--- config.mk ---
export PLATFORM = asap7
export DESIGN_NAME = node_network_interface_flat
export DESIGN_NICKNAME = d
export VERILOG_FILES = /design/src/rtl/node_network_interface_if.sv /design/src/rtl/node_network_interface.sv /design/src/flat_wrapper.sv
export SDC_FILE = /design/constraint.sdc
export NUM_CORES = 1
export LEC_CHECK = 0
export BUFFER_PORTS_ARGS = -buffer_cell BUFx4_ASAP7_75t_R
export CAP_MARGIN = 30
export CORE_ASPECT_RATIO = 0.75
export CORE_MARGIN = 1.5
export CORE_UTILIZATION = 45
export CORNER = BC
export CTS_CLUSTER_DIAMETER = 20
export DETAILED_ROUTE_END_ITERATION = 10
export GPL_TIMING_DRIVEN = 1
export PLACE_DENSITY_LB_ADDON = 0.25
export SLEW_MARGIN = 10
export SYNTH_ARGS = -nofsm -noshare
export SYNTH_HDL_FRONTEND = slang
export SYNTH_SLANG_ARGS = --single-unit
--- constraint.sdc ---
# times in ps, capacitances in fF
create_clock -name clk -period 200 [get_ports clk]
set_clock_uncertainty 15 [all_clocks]
set_input_delay 20 -clock clk [delete_from_list [all_inputs] [get_ports clk]]
set_output_delay 20 -clock clk [all_outputs]
set_load 5 [all_outputs]
--- src/rtl/node_network_interface_if.sv ---
// Bundles the PE-side and router-side flit, handshake, credit and error signals of the NI.
// The slave modport is the NI's view; the master modport is the environment driving it.
interface node_network_interface_if #(
  parameter int unsigned FLIT_W = 20
);
  logic [FLIT_W-1:0] pe_in_data;
  logic              pe_in_valid;
  logic              pe_in_ready;
  logic [FLIT_W-1:0] rt_out_data;
  logic              rt_out_valid;
  logic              rt_credit_in;
  logic [FLIT_W-1:0] rt_in_data;
  logic              rt_in_valid;
  logic              rt_credit_out;
  logic [FLIT_W-1:0] pe_out_data;
  logic              pe_out_valid;
  logic              pe_out_ready;
  logic              err_credit;
  logic              err_eject;

  modport slave (
    input  pe_in_data, pe_in_valid, rt_credit_in, rt_in_data, rt_in_valid, pe_out_ready,
    output pe_in_ready, rt_out_data, rt_out_valid, rt_credit_out, pe_out_data, pe_out_valid,
           err_credit, err_eject
  );

  modport master (
    output pe_in_data, pe_in_valid, rt_credit_in, rt_in_data, rt_in_valid, pe_out_ready,
    input  pe_in_ready, rt_out_data, rt_out_valid, rt_credit_out, pe_out_data, pe_out_valid,
           err_credit, err_eject
  );
endinterface

--- src/rtl/node_network_interface.sv ---
// Network interface between a router local port and its PE: injection FIFO with credit-based
// sending toward the router, FWFT ejection FIFO returning one credit per consumed flit.
module node_network_interface #(
  parameter int unsigned FLIT_W     = 20,
  parameter int unsigned INJ_DEPTH  = 8,
  parameter int unsigned EJ_DEPTH   = 4,
  parameter int unsigned RT_CREDITS = 4
) (
  input logic                    clk,
  input logic                    RST,
  node_network_interface_if.slave bus
);

  localparam int unsigned IAW = $clog2(INJ_DEPTH);
  localparam int unsigned EAW = $clog2(EJ_DEPTH);
  localparam int unsigned CW  = $clog2(RT_CREDITS + 1);

  localparam logic [CW-1:0]  CreditMax = CW'(RT_CREDITS);
  localparam logic [CW-1:0]  CreditOne = CW'(1);
  localparam logic [IAW:0]   InjOne    = (IAW + 1)'(1);
  localparam logic [EAW:0]   EjOne     = (EAW + 1)'(1);

  // Injection FIFO
  logic [FLIT_W-1:0] inj_mem [INJ_DEPTH];
  logic [IAW:0]      inj_wptr_q, inj_rptr_q;
  logic              inj_full, inj_empty, inj_push, send;

  // Ejection FIFO
  logic [FLIT_W-1:0] ej_mem [EJ_DEPTH];
  logic [EAW:0]      ej_wptr_q, ej_rptr_q;
  logic              ej_full, ej_empty, ej_push, ej_pop;

  logic [CW-1:0]     credit_q, credit_d;
  logic              err_credit_q, err_credit_d;
  logic              err_eject_q, err_eject_d;
  logic [FLIT_W-1:0] rt_out_data_q;
  logic              rt_out_valid_q;
  logic              rt_credit_out_q;

  // Full when pointers match in the low bits but differ in the wrap bit.
  assign inj_empty = (inj_wptr_q == inj_rptr_q);
  assign inj_full  = (inj_wptr_q[IAW] != inj_rptr_q[IAW]) &&
                     (inj_wptr_q[IAW-1:0] == inj_rptr_q[IAW-1:0]);
  assign ej_empty  = (ej_wptr_q == ej_rptr_q);
  assign ej_full   = (ej_wptr_q[EAW] != ej_rptr_q[EAW]) &&
                     (ej_wptr_q[EAW-1:0] == ej_rptr_q[EAW-1:0]);

  // Full status is taken before any same-cycle pop, so a pop never makes room this cycle.
  assign inj_push = bus.pe_in_valid & ~inj_full;
  assign send     = ~inj_empty & (credit_q != '0);
  assign ej_push  = bus.rt_in_valid & ~ej_full;
  assign ej_pop   = ~ej_empty & bus.pe_out_ready;

  always_comb begin
    credit_d     = credit_q;
    err_credit_d = err_credit_q;
    unique case ({send, bus.rt_credit_in})
      2'b10: credit_d = credit_q - CreditOne;
      2'b01: begin
        if (credit_q == CreditMax) err_credit_d = 1'b1;
        else                       credit_d     = credit_q + CreditOne;
      end
      default: ;
    endcase
  end

  assign err_eject_d = err_eject_q | (bus.rt_in_valid & ej_full);

  always_ff @(posedge clk) begin
    if (RST) begin
      inj_wptr_q      <= '0;
      inj_rptr_q      <= '0;
      ej_wptr_q       <= '0;
      ej_rptr_q       <= '0;
      credit_q        <= CreditMax;
      err_credit_q    <= 1'b0;
      err_eject_q     <= 1'b0;
      rt_out_data_q   <= '0;
      rt_out_valid_q  <= 1'b0;
      rt_credit_out_q <= 1'b0;
    end else begin
      if (inj_push) inj_wptr_q <= inj_wptr_q + InjOne;
      if (send) begin
        inj_rptr_q    <= inj_rptr_q + InjOne;
        rt_out_data_q <= inj_mem[inj_rptr_q[IAW-1:0]];
      end
      rt_out_valid_q  <= send;
      if (ej_push) ej_wptr_q <= ej_wptr_q + EjOne;
      if (ej_pop)  ej_rptr_q <= ej_rptr_q + EjOne;
      rt_credit_out_q <= ej_pop;
      credit_q        <= credit_d;
      err_credit_q    <= err_credit_d;
      err_eject_q     <= err_eject_d;
    end
  end

  // Storage needs no reset; pointers alone define what is valid.
  always_ff @(posedge clk) begin
    if (inj_push) inj_mem[inj_wptr_q[IAW-1:0]] <= bus.pe_in_data;
    if (ej_push)  ej_mem[ej_wptr_q[EAW-1:0]]   <= bus.rt_in_data;
  end

  assign bus.pe_in_ready   = ~inj_full;
  assign bus.rt_out_data   = rt_out_data_q;
  assign bus.rt_out_valid  = rt_out_valid_q;
  assign bus.rt_credit_out = rt_credit_out_q;
  assign bus.pe_out_data   = ej_mem[ej_rptr_q[EAW-1:0]];
  assign bus.pe_out_valid  = ~ej_empty;
  assign bus.err_credit    = err_credit_q;
  assign bus.err_eject     = err_eject_q;

endmodule

--- src/flat_wrapper.sv ---
// flat-port wrapper written by rule: the top's interface ports become plain ports
module node_network_interface_flat 
#(
  parameter int unsigned FLIT_W     = 20,
  parameter int unsigned INJ_DEPTH  = 8,
  parameter int unsigned EJ_DEPTH   = 4,
  parameter int unsigned RT_CREDITS = 4
)
  (clk, RST, bus_pe_in_data, bus_pe_in_valid, bus_rt_credit_in, bus_rt_in_data, bus_rt_in_valid, bus_pe_out_ready, bus_pe_in_ready, bus_rt_out_data, bus_rt_out_valid, bus_rt_credit_out, bus_pe_out_data, bus_pe_out_valid, bus_err_credit, bus_err_eject);
  node_network_interface_if #(.FLIT_W(FLIT_W)) bus_i ();
  input logic clk;
  input logic RST;
  input wire logic [$bits(bus_i.pe_in_data)-1:0] bus_pe_in_data;
  input wire logic [$bits(bus_i.pe_in_valid)-1:0] bus_pe_in_valid;
  input wire logic [$bits(bus_i.rt_credit_in)-1:0] bus_rt_credit_in;
  input wire logic [$bits(bus_i.rt_in_data)-1:0] bus_rt_in_data;
  input wire logic [$bits(bus_i.rt_in_valid)-1:0] bus_rt_in_valid;
  input wire logic [$bits(bus_i.pe_out_ready)-1:0] bus_pe_out_ready;
  output wire logic [$bits(bus_i.pe_in_ready)-1:0] bus_pe_in_ready;
  output wire logic [$bits(bus_i.rt_out_data)-1:0] bus_rt_out_data;
  output wire logic [$bits(bus_i.rt_out_valid)-1:0] bus_rt_out_valid;
  output wire logic [$bits(bus_i.rt_credit_out)-1:0] bus_rt_credit_out;
  output wire logic [$bits(bus_i.pe_out_data)-1:0] bus_pe_out_data;
  output wire logic [$bits(bus_i.pe_out_valid)-1:0] bus_pe_out_valid;
  output wire logic [$bits(bus_i.err_credit)-1:0] bus_err_credit;
  output wire logic [$bits(bus_i.err_eject)-1:0] bus_err_eject;
  assign bus_i.pe_in_data = bus_pe_in_data;
  assign bus_i.pe_in_valid = bus_pe_in_valid;
  assign bus_i.rt_credit_in = bus_rt_credit_in;
  assign bus_i.rt_in_data = bus_rt_in_data;
  assign bus_i.rt_in_valid = bus_rt_in_valid;
  assign bus_i.pe_out_ready = bus_pe_out_ready;
  assign bus_pe_in_ready = bus_i.pe_in_ready;
  assign bus_rt_out_data = bus_i.rt_out_data;
  assign bus_rt_out_valid = bus_i.rt_out_valid;
  assign bus_rt_credit_out = bus_i.rt_credit_out;
  assign bus_pe_out_data = bus_i.pe_out_data;
  assign bus_pe_out_valid = bus_i.pe_out_valid;
  assign bus_err_credit = bus_i.err_credit;
  assign bus_err_eject = bus_i.err_eject;
  node_network_interface #(.FLIT_W(FLIT_W), .INJ_DEPTH(INJ_DEPTH), .EJ_DEPTH(EJ_DEPTH), .RT_CREDITS(RT_CREDITS)) u_core (.clk(clk), .RST(RST), .bus(bus_i));
endmodule
==> impl_table.tex, run 1 <==
\begin{tabular}{lr}
\hline
Metric & Value \\
\hline
\multicolumn{2}{l}{\textbf{STA}} \\
Worst Hold Slack & 1.980 ps \\
Final count of pins violating max slew & 0 \\
Sum Neg Setup Slack & -7122 ps \\
Final-report hold violation count & 0 \\
Final setup margin & -51.72 ps \\
Worst Max-Slew Pin Slew & 62.64 ps \\
Clock period minus final worst setup slack & between 200 and 300 ps \\
Max frequency & slightly below 4000 MHz \\
Relative max-transition margin & 0.8043 \\
Share of the clock period used by the worst path & 1.259 \\
RSZ-0062 raised after global routing & true \\
Final setup violation count & 291 \\
\multicolumn{2}{l}{\textbf{GRT}} \\
Sum of overflow across all layers after global routing & 0 \\
First-pass GRT wire length & 6636 µm \\
Vias in the first global route & around 12000 \\
Overall Global Routing Usage & 0.09368 \\
Maximum number of pins on one net before global-route repair & 33 \\
\multicolumn{2}{l}{\textbf{Min path}} \\
Worst hold path class & primary input to register \\
\multicolumn{2}{l}{\textbf{Die}} \\
Floorplan row count & 64 \\
Die area & 544.3 µm² \\
Initial standard-cell utilization of the core & 0.4592 \\
Core Box Area & about 400 µm² \\
I/O pin total & 92 \\
Chip height & 20.58 µm \\
Horizontal extent of the die & 26.45 µm \\
\multicolumn{2}{l}{\textbf{Synth}} \\
Count of synthesis-stage warnings from yosys & 1 \\
Post-synthesis share of cell area spent on xor and xnor gates & 0.01815 \\
Synthesized instance count & 1444 \\
Adder-cell share of the synthesized area & 0 \\
Compound-cell area share of the yosys netlist & 0.2258 \\
Main combinational cell family by area after synthesis & compound AO/OA/AOI/OAI gates \\
Portion of the post-synthesis area used by sequential elements & 0.4448 \\
Most frequent cells after synthesis & DFFHQNx1\_ASAP7\_75t\_R, NOR2x1\_ASAP7\_75t\_R, AO21x1\_ASAP7\_75t\_R, INVx1\_ASAP7\_75t\_R, NAND2x1\_ASAP7\_75t\_R \\
Synth area leaders & DFFHQNx1\_ASAP7\_75t\_R, NOR2x1\_ASAP7\_75t\_R, AO21x1\_ASAP7\_75t\_R \\
Top-count cell post-synth & DFFHQNx1\_ASAP7\_75t\_R \\
Synthesized Nets & $\sim$1500 \\
Proportion of netlist area held by the largest area contributor & 0.4448 \\
Number of register bits inferred by synthesis & 283 \\
Ys flop type & DFFHQNx1\_ASAP7\_75t\_R \\
Synth unique cells & 32 \\
Area fraction in and, or, nand and nor cells after synthesis & 0.2239 \\
Leading area contributor after synthesis & DFFHQNx1\_ASAP7\_75t\_R \\
Fraction of registers with async set/reset & 0 \\
Post-synthesis instance area & $\sim$190 µm² \\
Post-Synthesis Mean Instance Area & 0.1285 µm² \\
\multicolumn{2}{l}{\textbf{Routing}} \\
Count of TritonRoute iterations in the first routing pass & 3 \\
Routed len/inst & 2.343 µm \\
Routed vias & $\sim$14000 \\
First DRT Iteration DRCs & 240 \\
DRC Markers & 0 \\
Detail Route Antenna Nets & 0 \\
Routed wire length & 4508 µm \\
Ratio of routed vias to standard cells & 7.208 \\
\multicolumn{2}{l}{\textbf{Setup path}} \\
Startpoint types & register \\
Critical-path maximum fanout & 14 \\
Critical Path End Type & output port \\
Startpoint-to-endpoint class of the critical path & register to output port \\
Required time of the critical path & around 170 ps \\
Arrival time at the worst endpoint & 217 ps \\
\multicolumn{2}{l}{\textbf{Run status}} \\
Violated checks & negative setup slack \\
Result of the run & complete, but fails checks \\
\multicolumn{2}{l}{\textbf{Clock network}} \\
Deepest clock path buffer count & 3 \\
CTS root buf & BUFx8\_ASAP7\_75t\_R \\
Skew-Pair Late Insertion Delay & between 60 and 70 ps \\
Clock H-tree levels & 1 \\
Number of clock sinks & roughly 280 \\
CTS tree & done \\
Clk slew on worst S/H paths & between 15 and 20 ps \\
Number of clock buffers inserted by TritonCTS & 16 \\
\multicolumn{2}{l}{\textbf{Finish}} \\
Count of non-filler cells in the finished layout & around 1900 \\
Fin area & 248.0 µm² \\
Share of layout cells above drive strength 1 & 0.5089 \\
Synth-to-Final Area Change & 33.66\% \\
Antenna Cells & 0 \\
Final Net Count & 1833 \\
Final standard cell utilization of the core & 0.6137 \\
\multicolumn{2}{l}{\textbf{Pwr}} \\
Largest vdd supply drop & 11.91 mV \\
Total power consumption of the routed design & just under 10 mW \\
Power density cells & 39460 mW/mm² \\
Leakage power & 180.9 nW \\
\multicolumn{2}{l}{\textbf{Place}} \\
\# port buffers & $\sim$90 \\
RD Place Congestion & $\sim$0.55 \\
HPWL after detailed placement & 2599 µm \\
Number of placed cells counting well taps & 1665 \\
Dpl ws & -22.94 ps \\
Area after detailed placement & around 200 µm² \\
\multicolumn{2}{l}{\textbf{Flow run}} \\
Max\_cap viols & 0 \\
\hline
\end{tabular}
==> layout by cell type (no fill, tap or decap), types with 57 or more instances in the layout <==
cell type             instances
AO21x2_ASAP7_75t_R           60
DFFHQNx1_ASAP7_75t_R        279
BUFx6f_ASAP7_75t_R           93
BUFx4_ASAP7_75t_R            69
AO21x1_ASAP7_75t_R          202
BUFx3_ASAP7_75t_R            57
NOR2x2_ASAP7_75t_R          183
OA211x2_ASAP7_75t_R         122
NOR2x1_ASAP7_75t_R           62
INVx1_ASAP7_75t_R           156
BUFx2_ASAP7_75t_R           162
NAND2x1_ASAP7_75t_R         132
==> routing by layer <==
metal | vias up | global-route usage | wire, µm
M5 | 0 | 0.01241 | 79
M6 | 0 | 0 | 0
M2 | 7519 | 0.2574 | 1916
M3 | 860 | 0.1627 | 1957
M1 | 5407 | - | -
M7 | - | 0 | 0
M4 | 83 | 0.02686 | 555
==> worst max-delay path: stages (launching register included) <==
cell                  delay, ps
DFFHQNx2_ASAP7_75t_R         42
BUFx6f_ASAP7_75t_R           20
BUFx12f_ASAP7_75t_R          19
NAND2x1_ASAP7_75t_R           7
OA211x2_ASAP7_75t_R          25
AO21x1_ASAP7_75t_R           19
BUFx6f_ASAP7_75t_R           16
==> final timing paths <==
| kind | from | to | slack (ps) | depth (start not counted) |
|---|---|---|---|---|
| hold / removal | bus_pe_in_data[10] | u_core.inj_mem[4][10] | 2 | 5 |
| setup reg to reg | u_core.inj_rptr_q[0] | u_core.bus.rt_out_data[5] | -42 | 9 |
| setup / recovery | register | bus_pe_out_data[16] | -52 | 6 |
| hold reg to reg | u_core.ej_mem[1][4] | u_core.ej_mem[1][4] | 32 | 2 |
==> cell type report <==
class | count | area [µm²]
clock buffers | 24 | 6.663
clock inverters | 3 | 0.4957
fillers | 1864 | 156.1
inverters | 157 | 6.882
multi-input cells | 899 | 99.19
flip-flops and latches | 283 | 82.60
well taps | 128 | 3.732
repair buffers | 430 | 48.41
==> flip-flops by register name, summed over array words and instances (netlist names), named ones only <==
| register | cells |
|---|---|
| u_core.bus.rt_credit_out | 1 |
| u_core.bus.err_eject | 1 |
| u_core.credit_q | 3 |
| u_core.inj_mem | 160 |
| u_core.ej_rptr_q | 3 |
| u_core.bus.rt_out_data | 20 |
| u_core.bus.err_credit | 1 |
| u_core.ej_wptr_q | 3 |
| u_core.bus.rt_out_valid | 1 |
| u_core.inj_wptr_q | 4 |
| u_core.inj_rptr_q | 4 |
| u_core.ej_mem | 80 |
==> timing repair <==
item	4_1_cts	5_1_grt
setup buffers	16	11
pin swaps	13	15
hold buffers	157	2
endpoints found under the hold margin	259	2
gates cloned	36	14
resized for setup	165	281
setup endpoints to repair	226	292
==> cells by family after synthesis <==
kind of cell,count (synthesis)
buffers and inverters,263
AND/OR/NAND/NOR,459
AO/OA/AOI/OAI,418
flip-flops,283
XOR/XNOR,21
==> report_power, final <==
part	internal, mW	switching [mW]	total [mW]
sequential	3.29	0.678	3.97
combinational	2.37	1.72	4.09
clock	0.950	0.782	1.73
total	6.61	3.18	9.78
No activity file was read; power rests on OpenSTA's default activity.
==> run 2, diff against run 1 <==
--- a/config.mk
+++ b/config.mk
@@ -13,9 +13,9 @@
 export CORNER = BC
 export CTS_CLUSTER_DIAMETER = 20
 export DETAILED_ROUTE_END_ITERATION = 10
+export GPL_ROUTABILITY_DRIVEN = 0
 export GPL_TIMING_DRIVEN = 1
 export PLACE_DENSITY_LB_ADDON = 0.25
-export SLEW_MARGIN = 10
 export SYNTH_ARGS = -nofsm -noshare
 export SYNTH_HDL_FRONTEND = slang
 export SYNTH_SLANG_ARGS = --single-unit
==> constraint.sdc (replaced) <==
# times in ps, capacitances in fF
create_clock -name clk -period 280 [get_ports clk]
set_clock_uncertainty 15 [all_clocks]
set_input_delay 28 -clock clk [delete_from_list [all_inputs] [get_ports clk]]
set_output_delay 28 -clock clk [all_outputs]
set_load 5 [all_outputs]
==> impl_table.tex, run 2 (synthesis gave the netlist of run 1 again) <==
\begin{tabular}{lr}
\hline
Metric & Value \\
\hline
\multicolumn{2}{l}{\textbf{Run status}} \\
Result of the run & complete, no violations \\
\multicolumn{2}{l}{\textbf{STA}} \\
Relative max-transition margin & 0.4254 \\
Sum Neg Setup Slack & 0 ps \\
RSZ-0062 raised after global routing & false \\
Worst Max-Slew Pin Slew & 183.9 ps \\
Share of the clock period used by the worst path & 0.9861 \\
Clock period minus final worst setup slack & around 280 ps \\
Final-report hold violation count & 0 \\
Max frequency & 3622 MHz \\
Final count of pins violating max slew & 0 \\
Final setup violation count & 0 \\
Final setup margin & 3.892 ps \\
\multicolumn{2}{l}{\textbf{GRT}} \\
Vias in the first global route & 11420 \\
Maximum number of pins on one net before global-route repair & 164 \\
Sum of overflow across all layers after global routing & 0 \\
Overall Global Routing Usage & 0.08002 \\
First-pass GRT wire length & around 5800 µm \\
\multicolumn{2}{l}{\textbf{Pwr}} \\
Leakage power & 137.0 nW \\
Relative contribution of sequential cells to total power & 0.427 \\
Sw Ratio & 0.3170 \\
Internal power & 4.363 mW \\
Total power consumption of the routed design & 6.389 mW \\
Largest vdd supply drop & 7.967 mV \\
Net switching power of the design & approximately 2.0 mW \\
Power density cells & 29770 mW/mm² \\
Share of total power in the clock network & 0.198 \\
Share of power burned in combinational logic & 0.375 \\
\multicolumn{2}{l}{\textbf{Die}} \\
Chip height & 20.58 µm \\
Floorplan row count & 64 \\
Core Box Area & 404.0 µm² \\
I/O pin total & 92 \\
Horizontal extent of the die & $\sim$26 µm \\
Die area & 544.3 µm² \\
Initial standard-cell utilization of the core & 0.4592 \\
\multicolumn{2}{l}{\textbf{Min path}} \\
Hold Crit Depth & 4 \\
Hold path startpoint & bus\_pe\_in\_data[0] \\
Worst hold path class & primary input to register \\
WHS Endpoint & u\_core.inj\_mem[6][0] \\
\multicolumn{2}{l}{\textbf{Place}} \\
Dpl ws & 30.41 ps \\
HPWL after detailed placement & 2284 µm \\
\# port buffers & 91 \\
\multicolumn{2}{l}{\textbf{Setup path}} \\
Reg-to-reg endpoint & u\_core.inj\_mem[6][5] \\
Worst reg-to-reg path cell count & 8 \\
Origin of the critical flop-to-flop path & u\_core.inj\_rptr\_q[0] \\
Arrival time at the worst endpoint & 321 ps \\
Critical-path maximum fanout & 18 \\
Critical Path End Type & register \\
Required time of the critical path & 324 ps \\
Reg2Reg Setup Slack & between 3 and 4 ps \\
Startpoint types & register \\
Startpoint-to-endpoint class of the critical path & register to register \\
\multicolumn{2}{l}{\textbf{Finish}} \\
Multi-input gate area in the final layout & 86.85 µm² \\
Max reg flops & 160 \\
Synth-to-Final Area Change & 15.69\% \\
Final Net Count & 1707 \\
Share of layout cells above drive strength 1 & 0.3507 \\
Most used cells in the layout excluding fill and tap cells & DFFHQNx1\_ASAP7\_75t\_R, NOR2x1\_ASAP7\_75t\_R, AO21x1\_ASAP7\_75t\_R, BUFx2\_ASAP7\_75t\_R, INVx1\_ASAP7\_75t\_R \\
Most common cell after layout, fill and taps aside & DFFHQNx1\_ASAP7\_75t\_R \\
Register cell area after layout & 82.57 µm² \\
Antenna Cells & 0 \\
Fill cell instance count of the final layout & $\sim$2100 \\
\multicolumn{2}{l}{\textbf{Routing}} \\
DRC Markers & 0 \\
Routed wire length & 3728 µm \\
Count of TritonRoute iterations in the first routing pass & 4 \\
Ratio of routed vias to standard cells & roughly 7 \\
Routed vias & 12640 \\
First DRT Iteration DRCs & approximately 270 \\
Routed len/inst & slightly above 2 µm \\
M4 wire length & 291 µm \\
Wire length on M2 & 1711 µm \\
M3 wire length & 1627 µm \\
Detail Route Antenna Nets & 0 \\
\multicolumn{2}{l}{\textbf{Clock network}} \\
Deepest clock path buffer count & 3 \\
CTS root buf & BUFx8\_ASAP7\_75t\_R \\
Number of clock buffers inserted by TritonCTS & 16 \\
Skew-Pair Late Insertion Delay & 69 ps \\
Clock H-tree levels & 1 \\
Number of clock sinks & 283 \\
CTS tree & done \\
Clk slew on worst S/H paths & 16 ps \\
\multicolumn{2}{l}{\textbf{Flow run}} \\
Max\_cap viols & 0 \\
\hline
\end{tabular}
## run 2: worst max path at each step
| stage | depth (start not counted) | startpoint | endpoint |
|---|---|---|---|
| 2_1_floorplan | 8 | u_core.inj_rptr_q[2] | u_core.inj_mem[0][0] |
| 3_3_place_gp | 6 | u_core.inj_rptr_q[0] | u_core.inj_mem[1][17] |
| 3_5_place_dp | 6 | u_core.inj_rptr_q[0] | u_core.inj_mem[1][17] |
| 4_1_cts | 5 | register | bus_pe_out_data[15] |
| 5_1_grt | 4 | u_core.inj_rptr_q[0] | bus_pe_in_ready |
| 6_report | 8 | u_core.inj_rptr_q[0] | u_core.inj_mem[6][5] |
## run 2: area by class of cell
type | instances | share of cell area
Sequential cell | 283 | 0.3847
Multi-Input combinational cell | 898 | 0.4047
Tap cell | 128 | 0.01739
Clock buffer | 24 | 0.03200
Inverter | 157 | 0.03206
Clock inverter | 4 | 0.002649
Timing Repair Buffer | 305 | 0.1266
## run 2: stage by stage
stage / hold WS (ps) / instance area, µm² / utilization / std cells
final: 1.697 / 214.6 / 0.5312 / 1799
after global routing: 0.6559 / 214.6 / 0.5312 / 1799
after CTS: 0.01471 / 214.0 / 0.5296 / 1796
after detailed placement: 21.47 / 193.9 / 0.4800 / 1596
after global placement: 21.29 / 193.9 / 0.4800 / 1596
after floorplan: 16.58 / 185.5 / - / 1444
## run 2: what timing repair did
action                                  4_1_cts  5_1_grt
setup buffers                                 2        1
gates cloned                                  0        1
endpoints found under the setup margin       18       10
pin swaps                                     0        2
hold endpoints to repair                    254        1
resized for setup                             1        5
hold buffers                                170        1
## run 2: critical path, stage by stage (launching register included)
cell and delay (ps):
DFFHQNx3_ASAP7_75t_R 60, BUFx6f_ASAP7_75t_R 19, XOR2x2_ASAP7_75t_R 24, OR4x2_ASAP7_75t_R 24, AND4x2_ASAP7_75t_R 48, BUFx6f_ASAP7_75t_R 26
NOR2x1_ASAP7_75t_R 11, AO21x1_ASAP7_75t_R 16, BUFx2_ASAP7_75t_R 13
## run 2: routing by layer
metal  global-route usage  part of all wire  vias up
M6                      0                 0        0
M4                0.01847             0.078       91
M7                      0                 0        -
M1                      -                 -     5155
M2                 0.2111              0.46     6860
M5                0.01497             0.026        0
M3                 0.1465              0.44      533
## run 2: power by group through the flow
stage | Combinational [mW] | Clock, mW | Sequential (mW)
after detailed placement | 2.24 | 0 | 2.78
after global routing | 2.50 | 1.32 | 2.75
final | 2.40 | 1.26 | 2.73
after global placement | 2.23 | 0 | 2.78
after floorplan | 1.91 | 0 | 2.73
after CTS | 2.37 | 1.28 | 2.73
==> run 3, diff against run 2 <==
--- a/config.mk
+++ b/config.mk
@@ -15,7 +15,7 @@
 export DETAILED_ROUTE_END_ITERATION = 10
 export GPL_ROUTABILITY_DRIVEN = 0
 export GPL_TIMING_DRIVEN = 1
-export PLACE_DENSITY_LB_ADDON = 0.25
+export PLACE_DENSITY = 0.67
 export SYNTH_ARGS = -nofsm -noshare
 export SYNTH_HDL_FRONTEND = slang
 export SYNTH_SLANG_ARGS = --single-unit
==> impl_table.tex, run 3 (synthesis gave the netlist of run 1 again) <==
\begin{tabular}{lr}
\hline
Metric & Value \\
\hline
\multicolumn{2}{l}{\textbf{Setup path}} \\
Critical-path maximum fanout & 23 \\
Delay of the slowest cell on the worst path & around 57 ps \\
Worst reg-to-reg path cell count & 7 \\
Startpoint-to-endpoint class of the critical path & register to output port \\
Required time of the critical path & between 200 and 250 ps \\
Critical-path cell with the highest stage delay & DFFHQNx3\_ASAP7\_75t\_R \\
Startpoint types & register \\
Arrival time at the worst endpoint & 227 ps \\
Critical Path End Type & output port \\
Reg2Reg Setup Slack & 22 ps \\
Critical path cell sequence & BUFx6f -> NAND2x1 -> OA211x2 -> AO21x1 -> BUFx4 \\
\multicolumn{2}{l}{\textbf{Pwr}} \\
Relative contribution of sequential cells to total power & 0.434 \\
Share of total power in the clock network & 0.190 \\
Share of power burned in combinational logic & 0.376 \\
Total power consumption of the routed design & approximately 6.3 mW \\
Internal power & approximately 4.3 mW \\
Largest vdd supply drop & between 7 and 8 mV \\
Power density cells & 29490 mW/mm² \\
Net switching power of the design & 2.015 mW \\
Sw Ratio & 0.3205 \\
Leakage power & between 100 and 150 nW \\
\multicolumn{2}{l}{\textbf{Routing}} \\
Routed len/inst & around 2 µm \\
Count of TritonRoute iterations in the first routing pass & 4 \\
First DRT Iteration DRCs & 262 \\
Detail Route Antenna Nets & 0 \\
DRC Markers & 0 \\
Routed vias & around 12000 \\
Ratio of routed vias to standard cells & a little under 7 \\
Routed wire length & 3637 µm \\
\multicolumn{2}{l}{\textbf{Clock network}} \\
Clk slew on worst S/H paths & 15 ps \\
Clock H-tree levels & 1 \\
Deepest clock path buffer count & 3 \\
CTS tree & done \\
CTS root buf & BUFx8\_ASAP7\_75t\_R \\
Number of clock sinks & 283 \\
Number of clock buffers inserted by TritonCTS & 16 \\
Skew-Pair Late Insertion Delay & 66 ps \\
\multicolumn{2}{l}{\textbf{GRT}} \\
Maximum number of pins on one net before global-route repair & 63 \\
Vias in the first global route & between 10000 and 15000 \\
First-pass GRT wire length & 5656 µm \\
Sum of overflow across all layers after global routing & 0 \\
Overall Global Routing Usage & 0.07817 \\
\multicolumn{2}{l}{\textbf{STA}} \\
Relative max-transition margin & 0.6058 \\
Final-report hold violation count & 0 \\
RSZ-0062 raised after global routing & false \\
Final setup margin & 9.823 ps \\
Max frequency & 3701 MHz \\
Final count of pins violating max slew & 0 \\
Share of the clock period used by the worst path & 0.9649 \\
Final setup violation count & 0 \\
Clock period minus final worst setup slack & 270.2 ps \\
Worst Max-Slew Pin Slew & 126.2 ps \\
Sum Neg Setup Slack & 0 ps \\
\multicolumn{2}{l}{\textbf{Place}} \\
HPWL after detailed placement & 2325 µm \\
\# port buffers & 91 \\
Dpl ws & 30.38 ps \\
\multicolumn{2}{l}{\textbf{Finish}} \\
Multi-input gate area in the final layout & 86.79 µm² \\
Synth-to-Final Area Change & 14.89\% \\
Final standard cell utilization of the core & 0.5275 \\
Most used cells in the layout excluding fill and tap cells & DFFHQNx1\_ASAP7\_75t\_R, NOR2x1\_ASAP7\_75t\_R, AO21x1\_ASAP7\_75t\_R, BUFx2\_ASAP7\_75t\_R, INVx1\_ASAP7\_75t\_R \\
Register cell area after layout & 82.58 µm² \\
Max reg flops & 160 \\
Share of layout cells above drive strength 1 & 0.3489 \\
Antenna Cells & 0 \\
Most common cell after layout, fill and taps aside & DFFHQNx1\_ASAP7\_75t\_R \\
Fill cell instance count of the final layout & 2021 \\
Final Net Count & 1704 \\
\multicolumn{2}{l}{\textbf{Die}} \\
I/O pin total & 92 \\
Floorplan row count & 64 \\
Core Box Area & 404.0 µm² \\
Chip height & 20.58 µm \\
Die area & between 500 and 600 µm² \\
Initial standard-cell utilization of the core & 0.4592 \\
Horizontal extent of the die & 26.45 µm \\
\multicolumn{2}{l}{\textbf{Min path}} \\
Worst hold path class & primary input to register \\
Hold Crit Depth & 4 \\
\multicolumn{2}{l}{\textbf{Flow run}} \\
Max\_cap viols & 0 \\
\multicolumn{2}{l}{\textbf{Run status}} \\
Result of the run & complete, no violations \\
\hline
\end{tabular}
==> run 3: cell types whose count changed in the layout (fill, tap and decap cells not counted), moves of 3 or more <==
cell | previous run | this run
BUFx3_ASAP7_75t_R | 23 | 28
BUFx2_ASAP7_75t_R | 172 | 169
BUFx24_ASAP7_75t_R | 4 | 1
BUFx6f_ASAP7_75t_R | 18 | 15
==> run 3: metrics by stage <==
stage | hold slack, ps | std cells | instance area (µm²)
final | 2.886 | 1796 | 213.1
after global routing | 0.7332 | 1796 | 213.1
after global placement | 21.24 | 1599 | 193.8
after floorplan | 16.58 | 1444 | 185.5
after detailed placement | 21.65 | 1599 | 193.8
after CTS | 0.006974 | 1795 | 213.1
==> run 3: area by class of cell <==
class / instances / share of cell area
Inverter: 157 / 0.03229
Tap cell: 128 / 0.01751
Timing Repair Buffer: 302 / 0.1230
Sequential cell: 283 / 0.3874
Clock inverter: 3 / 0.002463
Clock buffer: 25 / 0.03010
Multi-Input combinational cell: 898 / 0.4072
==> run 3: worst paths after layout <==
kind,end,startpoint
worst max-delay path,bus_pe_out_data[4],register
worst min-delay path,u_core.inj_mem[3][14],bus_pe_in_data[14]
worst max register to register,u_core.ej_mem[0][3],u_core.ej_wptr_q[0]
worst min register to register,u_core.ej_mem[1][8],u_core.ej_mem[1][8]
==> run 3: repair_timing <==
action	CTS	global route
hold endpoints to repair	251	2
setup buffers	2	0
endpoints found under the setup margin	18	0
gates resized for setup	2	0
hold buffers	166	1
==> run 3: critical path, delay by kind of cell, from the launching register on <==
| kind | cells | cell delay (ps) |
|---|---|---|
| buffers and inverters | 2 | 46 |
| DFF | 1 | 57 |
| and+or+nand+nor | 1 | 8 |
| AOI/OAI and AO/OA | 2 | 43 |
==> run 3: layer usage <==
| metal | routed length (µm) | GRT usage | vias to the layer above |
|---|---|---|---|
| M1 | - | - | 5149 |
| M2 | 1731 | 0.2159 | 6735 |
| M3 | 1535 | 0.1380 | 482 |
| M4 | 275 | 0.01530 | 93 |
| M5 | 94 | 0.01343 | 2 |
| M6 | 0 | 0 | 0 |
| M7 | 0 | 0 | - |
==> run 3: power groups by stage <==
stage          sequential (mW)  combinational, mW  clock [mW]
6_report                  2.73               2.36        1.19
5_1_grt                   2.75               2.47        1.25
4_1_cts                   2.73               2.36        1.21
3_5_place_dp              2.78               2.23           0
3_3_place_gp              2.78               2.22           0
2_1_floorplan             2.73               1.91           0
